--- src/rtl/noc_pkg.sv ---
// rtl/noc_pkg.sv - shared mesh NoC port indices and address pack/unpack helpers
package noc_pkg;

  localparam int NORTH     = 0;
  localparam int EAST      = 1;
  localparam int SOUTH     = 2;
  localparam int WEST      = 3;
  localparam int LOCAL     = 4;
  localparam int NUM_PORTS = 5;

  // X occupies the top xw bits, Y the next yw bits, the rest is zero.
  function automatic logic [31:0] pack_addr(input logic [31:0] x, input logic [31:0] y,
                                            input int xw, input int yw, input int aw);
    logic [31:0] mask_x;
    logic [31:0] mask_y;
    mask_x = (32'd1 << xw) - 32'd1;
    mask_y = (32'd1 << yw) - 32'd1;
    return ((x & mask_x) << (aw - xw)) | ((y & mask_y) << (aw - xw - yw));
  endfunction

  function automatic logic [31:0] unpack_x(input logic [31:0] addr, input int xw, input int aw);
    logic [31:0] mask_x;
    mask_x = (32'd1 << xw) - 32'd1;
    return (addr >> (aw - xw)) & mask_x;
  endfunction

  function automatic logic [31:0] unpack_y(input logic [31:0] addr, input int xw, input int yw,
                                           input int aw);
    logic [31:0] mask_y;
    mask_y = (32'd1 << yw) - 32'd1;
    return (addr >> (aw - xw - yw)) & mask_y;
  endfunction

endpackage

--- src/rtl/noc_sync_fifo.sv ---
// rtl/noc_sync_fifo.sv - single-clock FIFO with registered storage and zeroed head when empty
module noc_sync_fifo #(
  parameter int WIDTH = 8,
  parameter int DEPTH = 4
) (
  input  logic             clk,
  input  logic             rst,
  input  logic             i_push,
  input  logic [WIDTH-1:0] i_data,
  input  logic             i_pop,
  output logic [WIDTH-1:0] o_data,
  output logic             o_full,
  output logic             o_empty
);

  localparam int PW = $clog2(DEPTH);

  logic [WIDTH-1:0] r_mem [DEPTH];
  logic [PW-1:0]    r_wr_ptr;
  logic [PW-1:0]    r_rd_ptr;
  logic [PW:0]      r_count;
  logic             w_push;
  logic             w_pop;

  assign o_full  = (r_count == (PW+1)'(DEPTH));
  assign o_empty = (r_count == '0);
  assign w_push  = i_push && !o_full;
  assign w_pop   = i_pop && !o_empty;
  assign o_data  = o_empty ? '0 : r_mem[r_rd_ptr];

  always_ff @(posedge clk) begin
    if (w_push) r_mem[r_wr_ptr] <= i_data;
  end

  always_ff @(posedge clk or posedge rst) begin
    if (rst) begin
      r_wr_ptr <= '0;
      r_rd_ptr <= '0;
      r_count  <= '0;
    end else begin
      if (w_push) r_wr_ptr <= r_wr_ptr + PW'(1);
      if (w_pop)  r_rd_ptr <= r_rd_ptr + PW'(1);
      if (w_push && !w_pop)      r_count <= r_count + (PW+1)'(1);
      else if (!w_push && w_pop) r_count <= r_count - (PW+1)'(1);
    end
  end

endmodule

--- src/rtl/mesh_network_interface.sv ---
// rtl/mesh_network_interface.sv - NI between a core and the router LOCAL port
// Injection/ejection FIFOs, delivery address check, saturating traffic counters.
module mesh_network_interface
  import noc_pkg::*;
#(
  parameter int DATA_WIDTH   = 32,
  parameter int ADDR_WIDTH   = 8,
  parameter int X_ADDR_WIDTH = 4,
  parameter int Y_ADDR_WIDTH = 4,
  parameter int INJ_DEPTH    = 4,
  parameter int EJ_DEPTH     = 4,
  parameter int CNT_WIDTH    = 16
) (
  input  logic                    clk,
  input  logic                    rst,
  input  logic [X_ADDR_WIDTH-1:0] local_x_addr,
  input  logic [Y_ADDR_WIDTH-1:0] local_y_addr,
  input  logic                    inj_valid_i,
  input  logic [DATA_WIDTH-1:0]   inj_data_i,
  input  logic [X_ADDR_WIDTH-1:0] inj_dest_x_i,
  input  logic [Y_ADDR_WIDTH-1:0] inj_dest_y_i,
  output logic                    inj_ready_o,
  output logic                    rtr_valid_o,
  output logic [DATA_WIDTH-1:0]   rtr_data_o,
  output logic [ADDR_WIDTH-1:0]   rtr_addr_o,
  input  logic                    rtr_ready_i,
  input  logic                    rtr_valid_i,
  input  logic [DATA_WIDTH-1:0]   rtr_data_i,
  input  logic [ADDR_WIDTH-1:0]   rtr_addr_i,
  output logic                    rtr_ready_o,
  output logic                    ej_valid_o,
  output logic [DATA_WIDTH-1:0]   ej_data_o,
  input  logic                    ej_ready_i,
  input  logic                    cnt_clr_i,
  output logic [CNT_WIDTH-1:0]    inj_cnt_o,
  output logic [CNT_WIDTH-1:0]    ej_cnt_o,
  output logic [CNT_WIDTH-1:0]    drop_cnt_o,
  output logic                    misroute_err_o
);

  logic [ADDR_WIDTH-1:0]            w_inj_addr;
  logic [ADDR_WIDTH+DATA_WIDTH-1:0] w_inj_head;
  logic                             w_inj_full;
  logic                             w_inj_empty;
  logic                             w_inj_push;
  logic                             w_inj_pop;
  logic                             w_ej_full;
  logic                             w_ej_empty;
  logic                             w_ej_accept;
  logic                             w_is_local;
  logic                             w_ej_push;
  logic                             w_ej_pop;
  logic                             w_drop;
  logic [CNT_WIDTH-1:0]             r_inj_cnt;
  logic [CNT_WIDTH-1:0]             r_ej_cnt;
  logic [CNT_WIDTH-1:0]             r_drop_cnt;
  logic                             r_misroute_err;

  function automatic logic [CNT_WIDTH-1:0] sat_inc(input logic [CNT_WIDTH-1:0] v, input logic en);
    return (en && (v != '1)) ? v + CNT_WIDTH'(1) : v;
  endfunction

  assign w_inj_addr = ADDR_WIDTH'(pack_addr(32'(inj_dest_x_i), 32'(inj_dest_y_i),
                                            X_ADDR_WIDTH, Y_ADDR_WIDTH, ADDR_WIDTH));

  assign inj_ready_o = !w_inj_full;
  assign w_inj_push  = inj_valid_i && inj_ready_o;
  assign rtr_valid_o = !w_inj_empty;
  assign w_inj_pop   = rtr_valid_o && rtr_ready_i;
  assign {rtr_addr_o, rtr_data_o} = w_inj_head;

  noc_sync_fifo #(
    .WIDTH (ADDR_WIDTH + DATA_WIDTH),
    .DEPTH (INJ_DEPTH)
  ) u_inj_fifo (
    .clk     (clk),
    .rst     (rst),
    .i_push  (w_inj_push),
    .i_data  ({w_inj_addr, inj_data_i}),
    .i_pop   (w_inj_pop),
    .o_data  (w_inj_head),
    .o_full  (w_inj_full),
    .o_empty (w_inj_empty)
  );

  // A misrouted packet is still consumed, but only when there is room to accept.
  assign rtr_ready_o = !w_ej_full;
  assign w_ej_accept = rtr_valid_i && rtr_ready_o;
  assign w_is_local  = (unpack_x(32'(rtr_addr_i), X_ADDR_WIDTH, ADDR_WIDTH) == 32'(local_x_addr)) &&
                       (unpack_y(32'(rtr_addr_i), X_ADDR_WIDTH, Y_ADDR_WIDTH, ADDR_WIDTH) ==
                        32'(local_y_addr));
  assign w_ej_push   = w_ej_accept && w_is_local;
  assign w_drop      = w_ej_accept && !w_is_local;
  assign ej_valid_o  = !w_ej_empty;
  assign w_ej_pop    = ej_valid_o && ej_ready_i;

  noc_sync_fifo #(
    .WIDTH (DATA_WIDTH),
    .DEPTH (EJ_DEPTH)
  ) u_ej_fifo (
    .clk     (clk),
    .rst     (rst),
    .i_push  (w_ej_push),
    .i_data  (rtr_data_i),
    .i_pop   (w_ej_pop),
    .o_data  (ej_data_o),
    .o_full  (w_ej_full),
    .o_empty (w_ej_empty)
  );

  always_ff @(posedge clk or posedge rst) begin
    if (rst) begin
      r_inj_cnt      <= '0;
      r_ej_cnt       <= '0;
      r_drop_cnt     <= '0;
      r_misroute_err <= 1'b0;
    end else if (cnt_clr_i) begin
      r_inj_cnt      <= '0;
      r_ej_cnt       <= '0;
      r_drop_cnt     <= '0;
      r_misroute_err <= 1'b0;
    end else begin
      r_inj_cnt      <= sat_inc(r_inj_cnt, w_inj_pop);
      r_ej_cnt       <= sat_inc(r_ej_cnt, w_ej_pop);
      r_drop_cnt     <= sat_inc(r_drop_cnt, w_drop);
      r_misroute_err <= r_misroute_err | w_drop;
    end
  end

  assign inj_cnt_o      = r_inj_cnt;
  assign ej_cnt_o       = r_ej_cnt;
  assign drop_cnt_o     = r_drop_cnt;
  assign misroute_err_o = r_misroute_err;

endmodule

--- config.mk ---
export PLATFORM = asap7
export DESIGN_NAME = mesh_network_interface
export DESIGN_NICKNAME = d
export VERILOG_FILES = /design/src/rtl/noc_pkg.sv /design/src/rtl/noc_sync_fifo.sv /design/src/rtl/mesh_network_interface.sv
export SDC_FILE = /design/constraint.sdc
export NUM_CORES = 1
export LEC_CHECK = 0
export ABC_CLOCK_PERIOD_IN_PS = 445
export BUFFER_PORTS_ARGS = -buffer_cell BUFx2_ASAP7_75t_R
export CAP_MARGIN = 20
export CORE_UTILIZATION = 55
export CORNER = TC
export CTS_CLUSTER_SIZE = 20
export DETAILED_ROUTE_END_ITERATION = 16
export GPL_ROUTABILITY_DRIVEN = 1
export GPL_TIMING_DRIVEN = 0
export PLACE_DENSITY = 0.77
export REMOVE_ABC_BUFFERS = 1
export SYNTH_ARGS = -nofsm -noshare
export SYNTH_HDL_FRONTEND = slang
export SYNTH_HIERARCHICAL = 1
export SYNTH_MINIMUM_KEEP_SIZE = 0
export SYNTH_SLANG_ARGS = --single-unit
--- constraint.sdc ---
# times in ps, capacitances in fF
create_clock -name clk -period 445 [get_ports clk]
set_input_delay 22.25 -clock clk [delete_from_list [all_inputs] [get_ports clk]]
set_output_delay 22.25 -clock clk [all_outputs]
set_load 5 [all_outputs]
==> results of run 1 <==
-- how the worst min path moves through the flow --
stage	slack (ps)	to	depth (start not counted)	startpoint
floorplan	16	u_ej_fifo/r_count[0]	1	rst
global placement	45	u_inj_fifo/r_count[2]	2	rst
detailed placement	47	u_inj_fifo/r_count[2]	2	rst
CTS	1	u_inj_fifo/r_wr_ptr[0]	4	inj_valid_i
global route	2	u_inj_fifo/r_wr_ptr[0]	4	inj_valid_i
finish	5	u_inj_fifo/r_mem[3][39]	5	inj_dest_x_i[3]
-- placed cells by master, fill, tap and decap left out, drive strengths merged --
cell	instances
DFFHQN	288
OA21	81
NOR2	239
AO32	1
NAND2	160
XNOR2	31
OR5	3
AO21	301
OA31	2
OA211	160
NOR3	3
DFFASRHQN	63
AND4	6
AND3	94
INV	229
OR4	24
AOI211	2
AO31	7
BUF	577
AOI21	8
AND2	19
OR3	27
TIEHI	63
AND5	3
OAI21	11
OR2	10
-- logic make-up after synthesis --
| logic type | Yosys count | share of synthesized area |
|---|---|---|
| xor gates and xnor gates | 31 | 0.0200 |
| other | 3 | 0.000522 |
| buffers and inverters | 366 | 0.0997 |
| and+or+nand+nor | 586 | 0.214 |
| DFF | 351 | 0.429 |
| AOI/OAI and AO/OA | 572 | 0.237 |
-- routing by layer --
metal,vias up,routed length (um),global-route usage
M7,-,0,0
M3,980,2530,0.225
M6,0,0,0
M5,0,150,0.0227
M2,9740,2030,0.262
M1,7241,-,-
M4,147,463,0.0223
-- power by group --
part	internal, mW	switching (mW)	total, mW
Combinational	0.882	0.846	1.73
Sequential	1.32	0.180	1.50
Clock	0.320	0.314	0.634
Total	2.52	1.34	3.86
-- through the flow --
step	hold slack [ps]	std cells	setup slack, ps	setup TNS [ps]	util
finish	4.70	2568	3.71	0	0.662
global route	1.99	2568	-13.3	-295	0.662
CTS	1.19	2560	-23.0	-784	0.658
detailed placement	46.5	2241	-114	-6529	0.595
global placement	44.6	2206	-413	-27618	0.577
floorplan	15.8	1831	-268	-16639	-
-- flip-flops by register name (all words and copies together), names as in the netlist --
signal               cells
u_inj_fifo/r_rd_ptr      2
u_ej_fifo/r_count        3
inj_cnt_o               16
misroute_err_o           1
u_inj_fifo/r_count       3
ej_cnt_o                16
u_ej_fifo/r_wr_ptr       2
u_inj_fifo/r_wr_ptr      2
u_inj_fifo/r_mem       160
u_ej_fifo/r_rd_ptr       2
u_ej_fifo/r_mem        128
drop_cnt_o              16
-- layout make-up --
| type | count | share of cell area |
|---|---|---|
| clock inverters | 1 | 0.000196 |
| multi-input cells | 1192 | 0.399 |
| tie cells | 63 | 0.00926 |
| inverters | 228 | 0.0339 |
| flip-flops and latches | 351 | 0.363 |
| well taps | 156 | 0.0153 |
| clock buffers | 26 | 0.0230 |
| repair buffers | 551 | 0.157 |
-- tightest hold or removal path, cell delays in order --
cell and delay (ps):
BUFx2 15, BUFx2 17, BUFx2 17, BUFx2 20, AO21x1 21
-- what timing repair did --
action                                 in CTS  in global routing
cloned                                      1                  2
setup endpoints to repair                 174                 82
setup buffers                               6                  3
pin swaps                                   1                  4
endpoints found under the hold margin     339                  0
hold buffers                              287                  0
resized for setup                           7                  3
==> metrics.csv, run 1 <==
metric,value,unit
status,"finished, final reports clean",
Post-synth top cells,"DFFHQNx1, INVx1, NOR2x1",
"Min Clock Period, post-route",441,ps
pwr/cell area,13000,nW/um^2
Worst Setup EP,u_ej_fifo/r_mem[1][13],
slack of the worst reg-to-reg path,4,ps
critical path type,reg -> reg,
core area,449,sq um
placed cell areas,267,sq um
CTS tree,done,
share of layout cells above drive strength 1,0.426,
clk slew on worst S/H paths,22,ps
CTS buffer count,21,
reg2reg start,u_ej_fifo/r_count[1],
CP startpoint kind,flop,
multi-input logic area,119,sq um
GRT Total Usage,0.109,
worst vdd ir,0.0121,V
Synth cell types,39,
gpl congestion,0.530,
crit-path max FO,33,
Design Power,3.86,mW
I/O Buffers,219,
Layout area overhead,18.4,%
Starting Density,0.559,
DRT iter0 DRCs,330,
R2R Path End,u_ej_fifo/r_mem[1][13],
Synth warnings,34,
skew final,8.34,ps
Gate Count Post-Synth,1909,
1st-pass router iterations,4,
setup violators final,0,
Avg WL per Cell,2.01,um
Synth async-reset ratio,0.179,
CTS root buffer,BUFx8,
register area,108,sq um
CP Cell Sequence,NAND2x2 -> NOR2x1 -> INVx1 -> AND4x1 -> OA211x2 -> NAND2x2 -> AO21x2,
post-route ant nets,0,
Remaining DRCs,0,
Via density,7.05,
CP max stage delay,105,ps
number of core rows,78,
most numerous cell on the critical path,NAND2x2,
Max clock buf depth,3,
Final Hold Viols,0,
"flops & latches, synth",351,
cell with the most instances after synthesis,DFFHQNx1,
CP top delay family,simple AND/OR/NAND/NOR gates,
sequential area share after synthesis,0.429,
Fillers,2160,
FMAX,2.27,GHz
CP Capture Type,flop,
Area contributors post-synth,"DFFHQNx1, DFFASRHQNx1, NOR2x1, OA211x2, AO21x1",
Hold Path Class,in -> reg,
CP max-delay cell,NAND2x2,
required time worst endpoint,520,ps
RSZ-0062 raised after global routing,yes,
full die area,546,sq um
area of all placed cells without fillers,297,sq um
Synth top area share,0.334,
total gr overflow,0,
Crit path depth,7,
DP HPWL,3140,um
largest net degree at the start of global routing,65,
critical path launch point,u_ej_fifo/r_count[1],
Rel. slew slack,0.172,
n_diodes,0,
count of pins over their slew limit,0,
Mean Syn Cell Area,0.132,sq um
Final #Nets,2503,
number of global-route vias before repair,16921,
Synth area leader,DFFHQNx1,
reg2reg path depth,7,
Bufs and invs on worst path,1,
CTS sink cnt,351,
number of max-cap violations,0,
IO Pins,220,
first-pass GRT wire length,8160,um
H-tree Lvls,1,
Syn Std Cell Area,251,sq um
Post-Route WL,5170,um
Die H,23.4,um
Lkg Pwr,281,nW
crit path DAT,517,ps
latest clock arrival within the worst-skew pair,91,ps
crit share post-route,0.992,
Slew @ Worst Pin,265,ps
DR vias,18108,
die width,23.4,um
Synth Flop Type,DFFHQNx1,
No activity file was read; power rests on OpenSTA's default activity.
==> inputs of run 2 (changes only) <==
CTS_BUF_LIST = BUFx8_ASAP7_75t_R   (was unset)
==> metrics.csv, run 2 (synthesis gave the netlist of run 1 again) <==
metric,value,unit,change
count of pins over their slew limit,0,,unchanged
Starting Density,0.559,,unchanged
required time worst endpoint,516,ps,was 520 ps
worst vdd ir,0.0112,V,was 0.0121 V
most frequent cells in the layout,"BUFx2, DFFHQNx1, INVx1",,unchanged
post-route ant nets,0,,unchanged
Remaining DRCs,0,,unchanged
Layout Utilization,0.672,,was 0.662
H-tree Lvls,2,,was 1
gpl congestion,0.530,,unchanged
die width,23.4,um,unchanged
CTS sink cnt,351,,unchanged
crit-path max FO,42,,was 33
Final Hold Viols,0,,unchanged
number of core rows,78,,unchanged
CP max stage delay,96,ps,was 105 ps
reg2reg start,u_inj_fifo/r_count[2],,was u_ej_fifo/r_count[1]
core area,449,sq um,unchanged
skew final,5.37,ps,was 8.34 ps
CTS root buffer,BUFx8,,unchanged
CP Cell Sequence,NOR2x1 -> INVx1 -> AND2x2 -> OA211x2 -> NAND2x2 -> AO21x2,,was NAND2x2 -> NOR2x1 -> INVx1 -> AND4x1 -> OA211x2 -> NAND2x2 -> AO21x2
share of layout cells above drive strength 1,0.432,,was 0.426
Die H,23.4,um,unchanged
Lkg Pwr,286,nW,was 281 nW
reg2reg path depth,6,,was 7
hold slack final,7.70,ps,was 4.70 ps
largest net degree at the start of global routing,65,,unchanged
Top Registers,"u_inj_fifo/r_mem: 160 flops, u_ej_fifo/r_mem: 128 flops",,unchanged
Slew @ Worst Pin,267,ps,was 265 ps
Largest register FFs,160,,unchanged
IO Pins,220,,unchanged
CTS tree,done,,unchanged
Clock Power Share,0.195,,was 0.164
clk slew on worst S/H paths,14,ps,was 22 ps
Avg WL per Cell,1.98,um,was 2.01 um
Final #Nets,2525,,was 2503
placed cells,2241,,unchanged
GRT Total Usage,0.110,,was 0.109
CP Capture Type,flop,,unchanged
FMAX,2.30,GHz,was 2.27 GHz
DRT iter0 DRCs,306,,was 330
CTS buffer count,43,,was 21
DP HPWL,3140,um,unchanged
Layout area overhead,20.2,%,was 18.4%
switching share of total power,0.339,,was 0.347
pwr/cell area,13300,nW/um^2,was 13000 nW/um^2
final cell count without fillers,2618,,was 2568
setup violators final,0,,unchanged
n_diodes,0,,unchanged
full die area,546,sq um,unchanged
Post-Route WL,5200,um,was 5170 um
Biggest register,u_inj_fifo/r_mem,,unchanged
number of max-cap violations,0,,unchanged
DR vias,18318,,was 18108
combinational fraction of design power,0.430,,was 0.447
Max clock buf depth,3,,unchanged
first-pass GRT wire length,8170,um,was 8160 um
slack of the worst reg-to-reg path,11,ps,was 4 ps
RSZ-0062 raised after global routing,no,,was yes
Hold EP,inj_cnt_o[6],,was u_inj_fifo/r_mem[3][39]
CP startpoint kind,flop,,unchanged
WHS Path Cells,5,,unchanged
Cell Int Power,2.65,mW,was 2.52 mW
1st-pass router iterations,4,,unchanged
status,"finished, final reports clean",,unchanged
Via density,7.00,,was 7.05
total gr overflow,0,,unchanged
latest clock arrival within the worst-skew pair,85,ps,was 91 ps
hold path start,rtr_ready_i,,was inj_dest_x_i[3]
CP max-delay cell,OA211x2,,was NAND2x2
sequential power share,0.375,,was 0.389
Rel. slew slack,0.166,,was 0.172
critical path type,reg -> reg,,unchanged
"commonest non-fill, non-tap cell in the layout",BUFx2,,unchanged
NetSw,1.36,mW,was 1.34 mW
CP top delay family,compound AO/OA/AOI/OAI gates,,was simple AND/OR/NAND/NOR gates
"Min Clock Period, post-route",434,ps,was 441 ps
Hold Path Class,in -> reg,,unchanged
R2R Path End,u_inj_fifo/r_mem[1][0],,was u_ej_fifo/r_mem[1][13]
number of global-route vias before repair,17045,,was 16921
Bufs and invs on worst path,1,,unchanged
crit path DAT,505,ps,was 517 ps
crit share post-route,0.976,,was 0.992
I/O Buffers,219,,unchanged
[run 2: changes by cell type in the layout (fill, tap and decap cells not counted), moves of 2 or more]
cell and delta:
BUFx8 +55, INVx1 +15, BUFx16f -18, BUFx3 +3
BUFx6f +2, BUFx2 -6, BUFx4f -3
[run 2: worst max path at each step]
stage / from / endpoint / cells past startpoint
finish: u_inj_fifo/r_count[2] / u_inj_fifo/r_mem[1][0] / 6
global route: u_inj_fifo/r_rd_ptr[0] / rtr_addr_o[2] / 9
CTS: u_ej_fifo/r_count[1] / u_ej_fifo/r_mem[2][19] / 8
detailed placement: u_inj_fifo/r_rd_ptr[1] / rtr_data_o[8] / 4
global placement: u_inj_fifo/r_rd_ptr[0] / rtr_data_o[19] / 3
floorplan: u_inj_fifo/r_rd_ptr[0] / rtr_addr_o[0] / 2
[run 2: worst reg2reg max path: stages (launching register included)]
cell	delay, ps
DFFASRHQNx1	92
NOR2x1	21
INVx1	14
AND2x2	29
OA211x2	97
NAND2x2	107
AO21x2	61
[run 2: layout make-up]
class	instances	area [sq um]
Tie cell	63	2.76
Sequential cell	351	108
Fill cell	2122	147
Multi-Input combinational cell	1192	119
Tap cell	156	4.55
Clock buffer	58	10.1
Inverter	228	10.1
Clock inverter	19	0.933
Timing Repair Buffer	551	46.9
[run 2: per-layer routing]
| metal | vias up | GRT usage | wire (um) |
|---|---|---|---|
| M4 | 182 | 0.0281 | 500 |
| M7 | - | 0 | 0 |
| M6 | 0 | 0 | 0 |
| M5 | 2 | 0.0307 | 181 |
| M1 | 7313 | - | - |
| M2 | 9796 | 0.260 | 2030 |
| M3 | 1025 | 0.220 | 2490 |
[run 2: power groups by stage]
stage,clock [mW],combinational [mW],sequential [mW]
global route,0.820,1.80,1.52
global placement,0,1.37,1.57
detailed placement,0,1.58,1.54
finish,0.782,1.72,1.50
floorplan,0,1.17,1.56
CTS,0.788,1.72,1.50
[run 2: per-stage QoR]
step,setup slack (ps),power (mW),setup TNS (ps),area [sq um]
2_1_floorplan,-268,2.73,-16639,239
3_3_place_gp,-413,2.94,-27618,259
3_5_place_dp,-114,3.12,-6529,267
4_1_cts,-19.6,4.01,-699,300
5_1_grt,0.709,4.14,0,302
6_report,10.8,4.01,0,302
[run 2: timing repair]
action	in CTS	in global routing
setup buffers	6	5
hold endpoints to repair	337	0
pin swaps	1	3
endpoints found under the setup margin	156	80
gates resized for setup	9	4
hold buffers	283	0
gates cloned	1	2
==> inputs of run 3 (changes only) <==
CORE_ASPECT_RATIO = 0.6   (was unset)
RECOVER_POWER = 25   (was unset)
==> metrics.csv, run 3 (synthesis gave the netlist of run 1 again) <==
metric,value,unit,change
most numerous cell on the critical path,BUFx16f,,
Avg WL per Cell,2.06,um,was 1.98 um
DRT iter0 DRCs,407,,was 306
"Min Clock Period, post-route",435,ps,was 434 ps
Biggest register,u_inj_fifo/r_mem,,unchanged
die width,29.6,um,was 23.4 um
full die area,549,sq um,was 546 sq um
crit share post-route,0.977,,was 0.976
count of pins over their slew limit,0,,unchanged
Via density,7.17,,was 7.00
CP startpoint kind,flop,,unchanged
GRT Total Usage,0.114,,was 0.110
M4 wire length,547,um,was 500 um
DP HPWL,3230,um,was 3140 um
gpl congestion,0.565,,was 0.530
CP Capture Type,flop,,unchanged
latest clock arrival within the worst-skew pair,84,ps,was 85 ps
worst vdd ir,0.00894,V,was 0.0112 V
Setup WS post-layout,10.1,ps,was 10.8 ps
WL M3,2560,um,was 2490 um
CP max-delay cell,DFFASRHQNx1,,was OA211x2
clk slew on worst S/H paths,17,ps,was 14 ps
share of layout cells above drive strength 1,0.423,,was 0.432
WL M2,2010,um,was 2030 um
DR vias,18536,,was 18318
I/O Buffers,219,,unchanged
Post-Route WL,5320,um,was 5200 um
Largest register FFs,160,,unchanged
IO Pins,220,,unchanged
1st-pass router iterations,4,,unchanged
"commonest non-fill, non-tap cell in the layout",BUFx2,,unchanged
required time worst endpoint,523,ps,was 516 ps
crit path DAT,513,ps,was 505 ps
Final #Nets,2506,,was 2525
first-pass GRT wire length,8300,um,was 8170 um
CP max stage delay,76,ps,was 96 ps
Max clock buf depth,3,,unchanged
Design Power,3.90,mW,was 4.01 mW
Starting Density,0.554,,was 0.559
post-route ant nets,0,,unchanged
CTS tree,done,,unchanged
core area,454,sq um,was 449 sq um
setup violators final,0,,unchanged
worst slack at placement,-122,ps,was -114 ps
Top Registers,"u_inj_fifo/r_mem: 160 flops, u_ej_fifo/r_mem: 128 flops",,unchanged
Hold EP,u_ej_fifo/r_mem[2][3],,was inj_cnt_o[6]
Slew @ Worst Pin,268,ps,was 267 ps
H-tree Lvls,2,,unchanged
setup TNS,0,ps,unchanged
status,"finished, final reports clean",,unchanged
total gr overflow,0,,unchanged
number of max-cap violations,0,,unchanged
number of core rows,61,,was 78
reg2reg path depth,12,,was 6
CTS root buffer,BUFx8,,unchanged
skew final,6.50,ps,was 5.37 ps
Die H,18.6,um,was 23.4 um
FMAX,2.30,GHz,about the same
Lkg Pwr,280,nW,was 286 nW
RSZ-0062 raised after global routing,no,,unchanged
crit-path max FO,26,,was 42
Hold Path Class,in -> reg,,unchanged
Layout area overhead,18.5,%,was 20.2%
CTS sink cnt,351,,unchanged
Rel. slew slack,0.161,,was 0.166
Bufs and invs on worst path,5,,was 1
hold path start,rtr_data_i[3],,was rtr_ready_i
CP Cell Sequence,NAND2x2 -> NOR2x1 -> INVx1 -> AND2x2 -> AND2x2 -> OA211x2 -> BUFx16f -> BUFx16f -> BUFx16f -> NOR2x1 -> AO21x1 -> BUFx2,,was NOR2x1 -> INVx1 -> AND2x2 -> OA211x2 -> NAND2x2 -> AO21x2
Remaining DRCs,0,,unchanged
number of global-route vias before repair,17240,,was 17045
slack of the worst reg-to-reg path,10,ps,was 11 ps
Final Hold Viols,0,,unchanged
reg2reg start,u_inj_fifo/r_count[1],,was u_inj_fifo/r_count[2]
WHS Path Cells,4,,was 5
pwr/cell area,13100,nW/um^2,was 13300 nW/um^2
largest net degree at the start of global routing,65,,unchanged
CP top delay family,buffers and inverters,,was compound AO/OA/AOI/OAI gates
R2R Path End,u_inj_fifo/r_mem[2][20],,was u_inj_fifo/r_mem[1][0]
most frequent cells in the layout,"BUFx2, DFFHQNx1, INVx1",,unchanged
n_diodes,0,,unchanged
CTS buffer count,39,,was 43
critical path type,reg -> reg,,unchanged
hold slack final,3.92,ps,was 7.70 ps
## run 3: cell types whose count changed in the layout (fill, tap and decap cells not counted), moves of 2 or more
cell / before / now
BUFx8: 58 / 41
BUFx10: 10 / 6
BUFx3: 12 / 15
BUFx2: 498 / 484
BUFx12f: 5 / 8
BUFx6f: 12 / 9
INVx1: 237 / 241
INVx2: 6 / 4
## run 3: worst max path at each step
stage,slack [ps],cells after the start,to,start
finish,10,12,u_inj_fifo/r_mem[2][20],u_inj_fifo/r_count[1]
detailed placement,-122,4,rtr_data_o[9],u_inj_fifo/r_rd_ptr[1]
global placement,-432,3,rtr_data_o[23],u_inj_fifo/r_rd_ptr[0]
global route,0.3,10,ej_data_o[22],u_ej_fifo/r_rd_ptr[0]
floorplan,-268,2,rtr_addr_o[0],u_inj_fifo/r_rd_ptr[0]
CTS,-28,8,u_ej_fifo/r_mem[2][25],u_ej_fifo/r_count[1]
## run 3: through the flow
step	utilization	cells	instance area [sq um]
final	0.657	2584	298
after global routing	0.657	2584	298
after CTS	0.653	2575	296
after detailed placement	0.589	2235	267
after global placement	0.572	2203	259
after floorplan	-	1831	239
## run 3: worst min-delay path: cells and delay by family
family / cells / cell delay [ps]
AO/OA/AOI/OAI: 1 / 24
buffers and inverters: 3 / 53
## run 3: cell type report
| type | instances | area, sq um |
|---|---|---|
| tie | 63 | 2.76 |
| timing repair buffer | 538 | 46.2 |
| clock inverter | 20 | 0.919 |
| clock buffer | 41 | 7.17 |
| tap | 153 | 4.46 |
| fill | 2108 | 156 |
| sequential | 351 | 108 |
| inverter | 228 | 10.1 |
| multi-input combinational | 1190 | 118 |
## run 3: repair_timing
action,in CTS,in global routing
setup buffers,9,3
setup endpoints to repair,135,109
hold endpoints to repair,335,3
gates cloned,0,1
hold buffers,271,2
resized for setup,22,6
pin swaps,0,2
## run 3: where the power goes
part | internal, mW | switching, mW
Clock | 0.321 | 0.322
Combinational | 0.892 | 0.861
Sequential | 1.32 | 0.183
Total | 2.53 | 1.37
## run 3: metal layers
metal	track usage	part of all wire	vias to the layer above
M1	-	-	7259
M2	0.271	0.38	9873
M3	0.231	0.48	1162
M4	0.0244	0.10	240
M5	0.0285	0.040	2
M6	0.000224	0	0
M7	0.000207	0	-
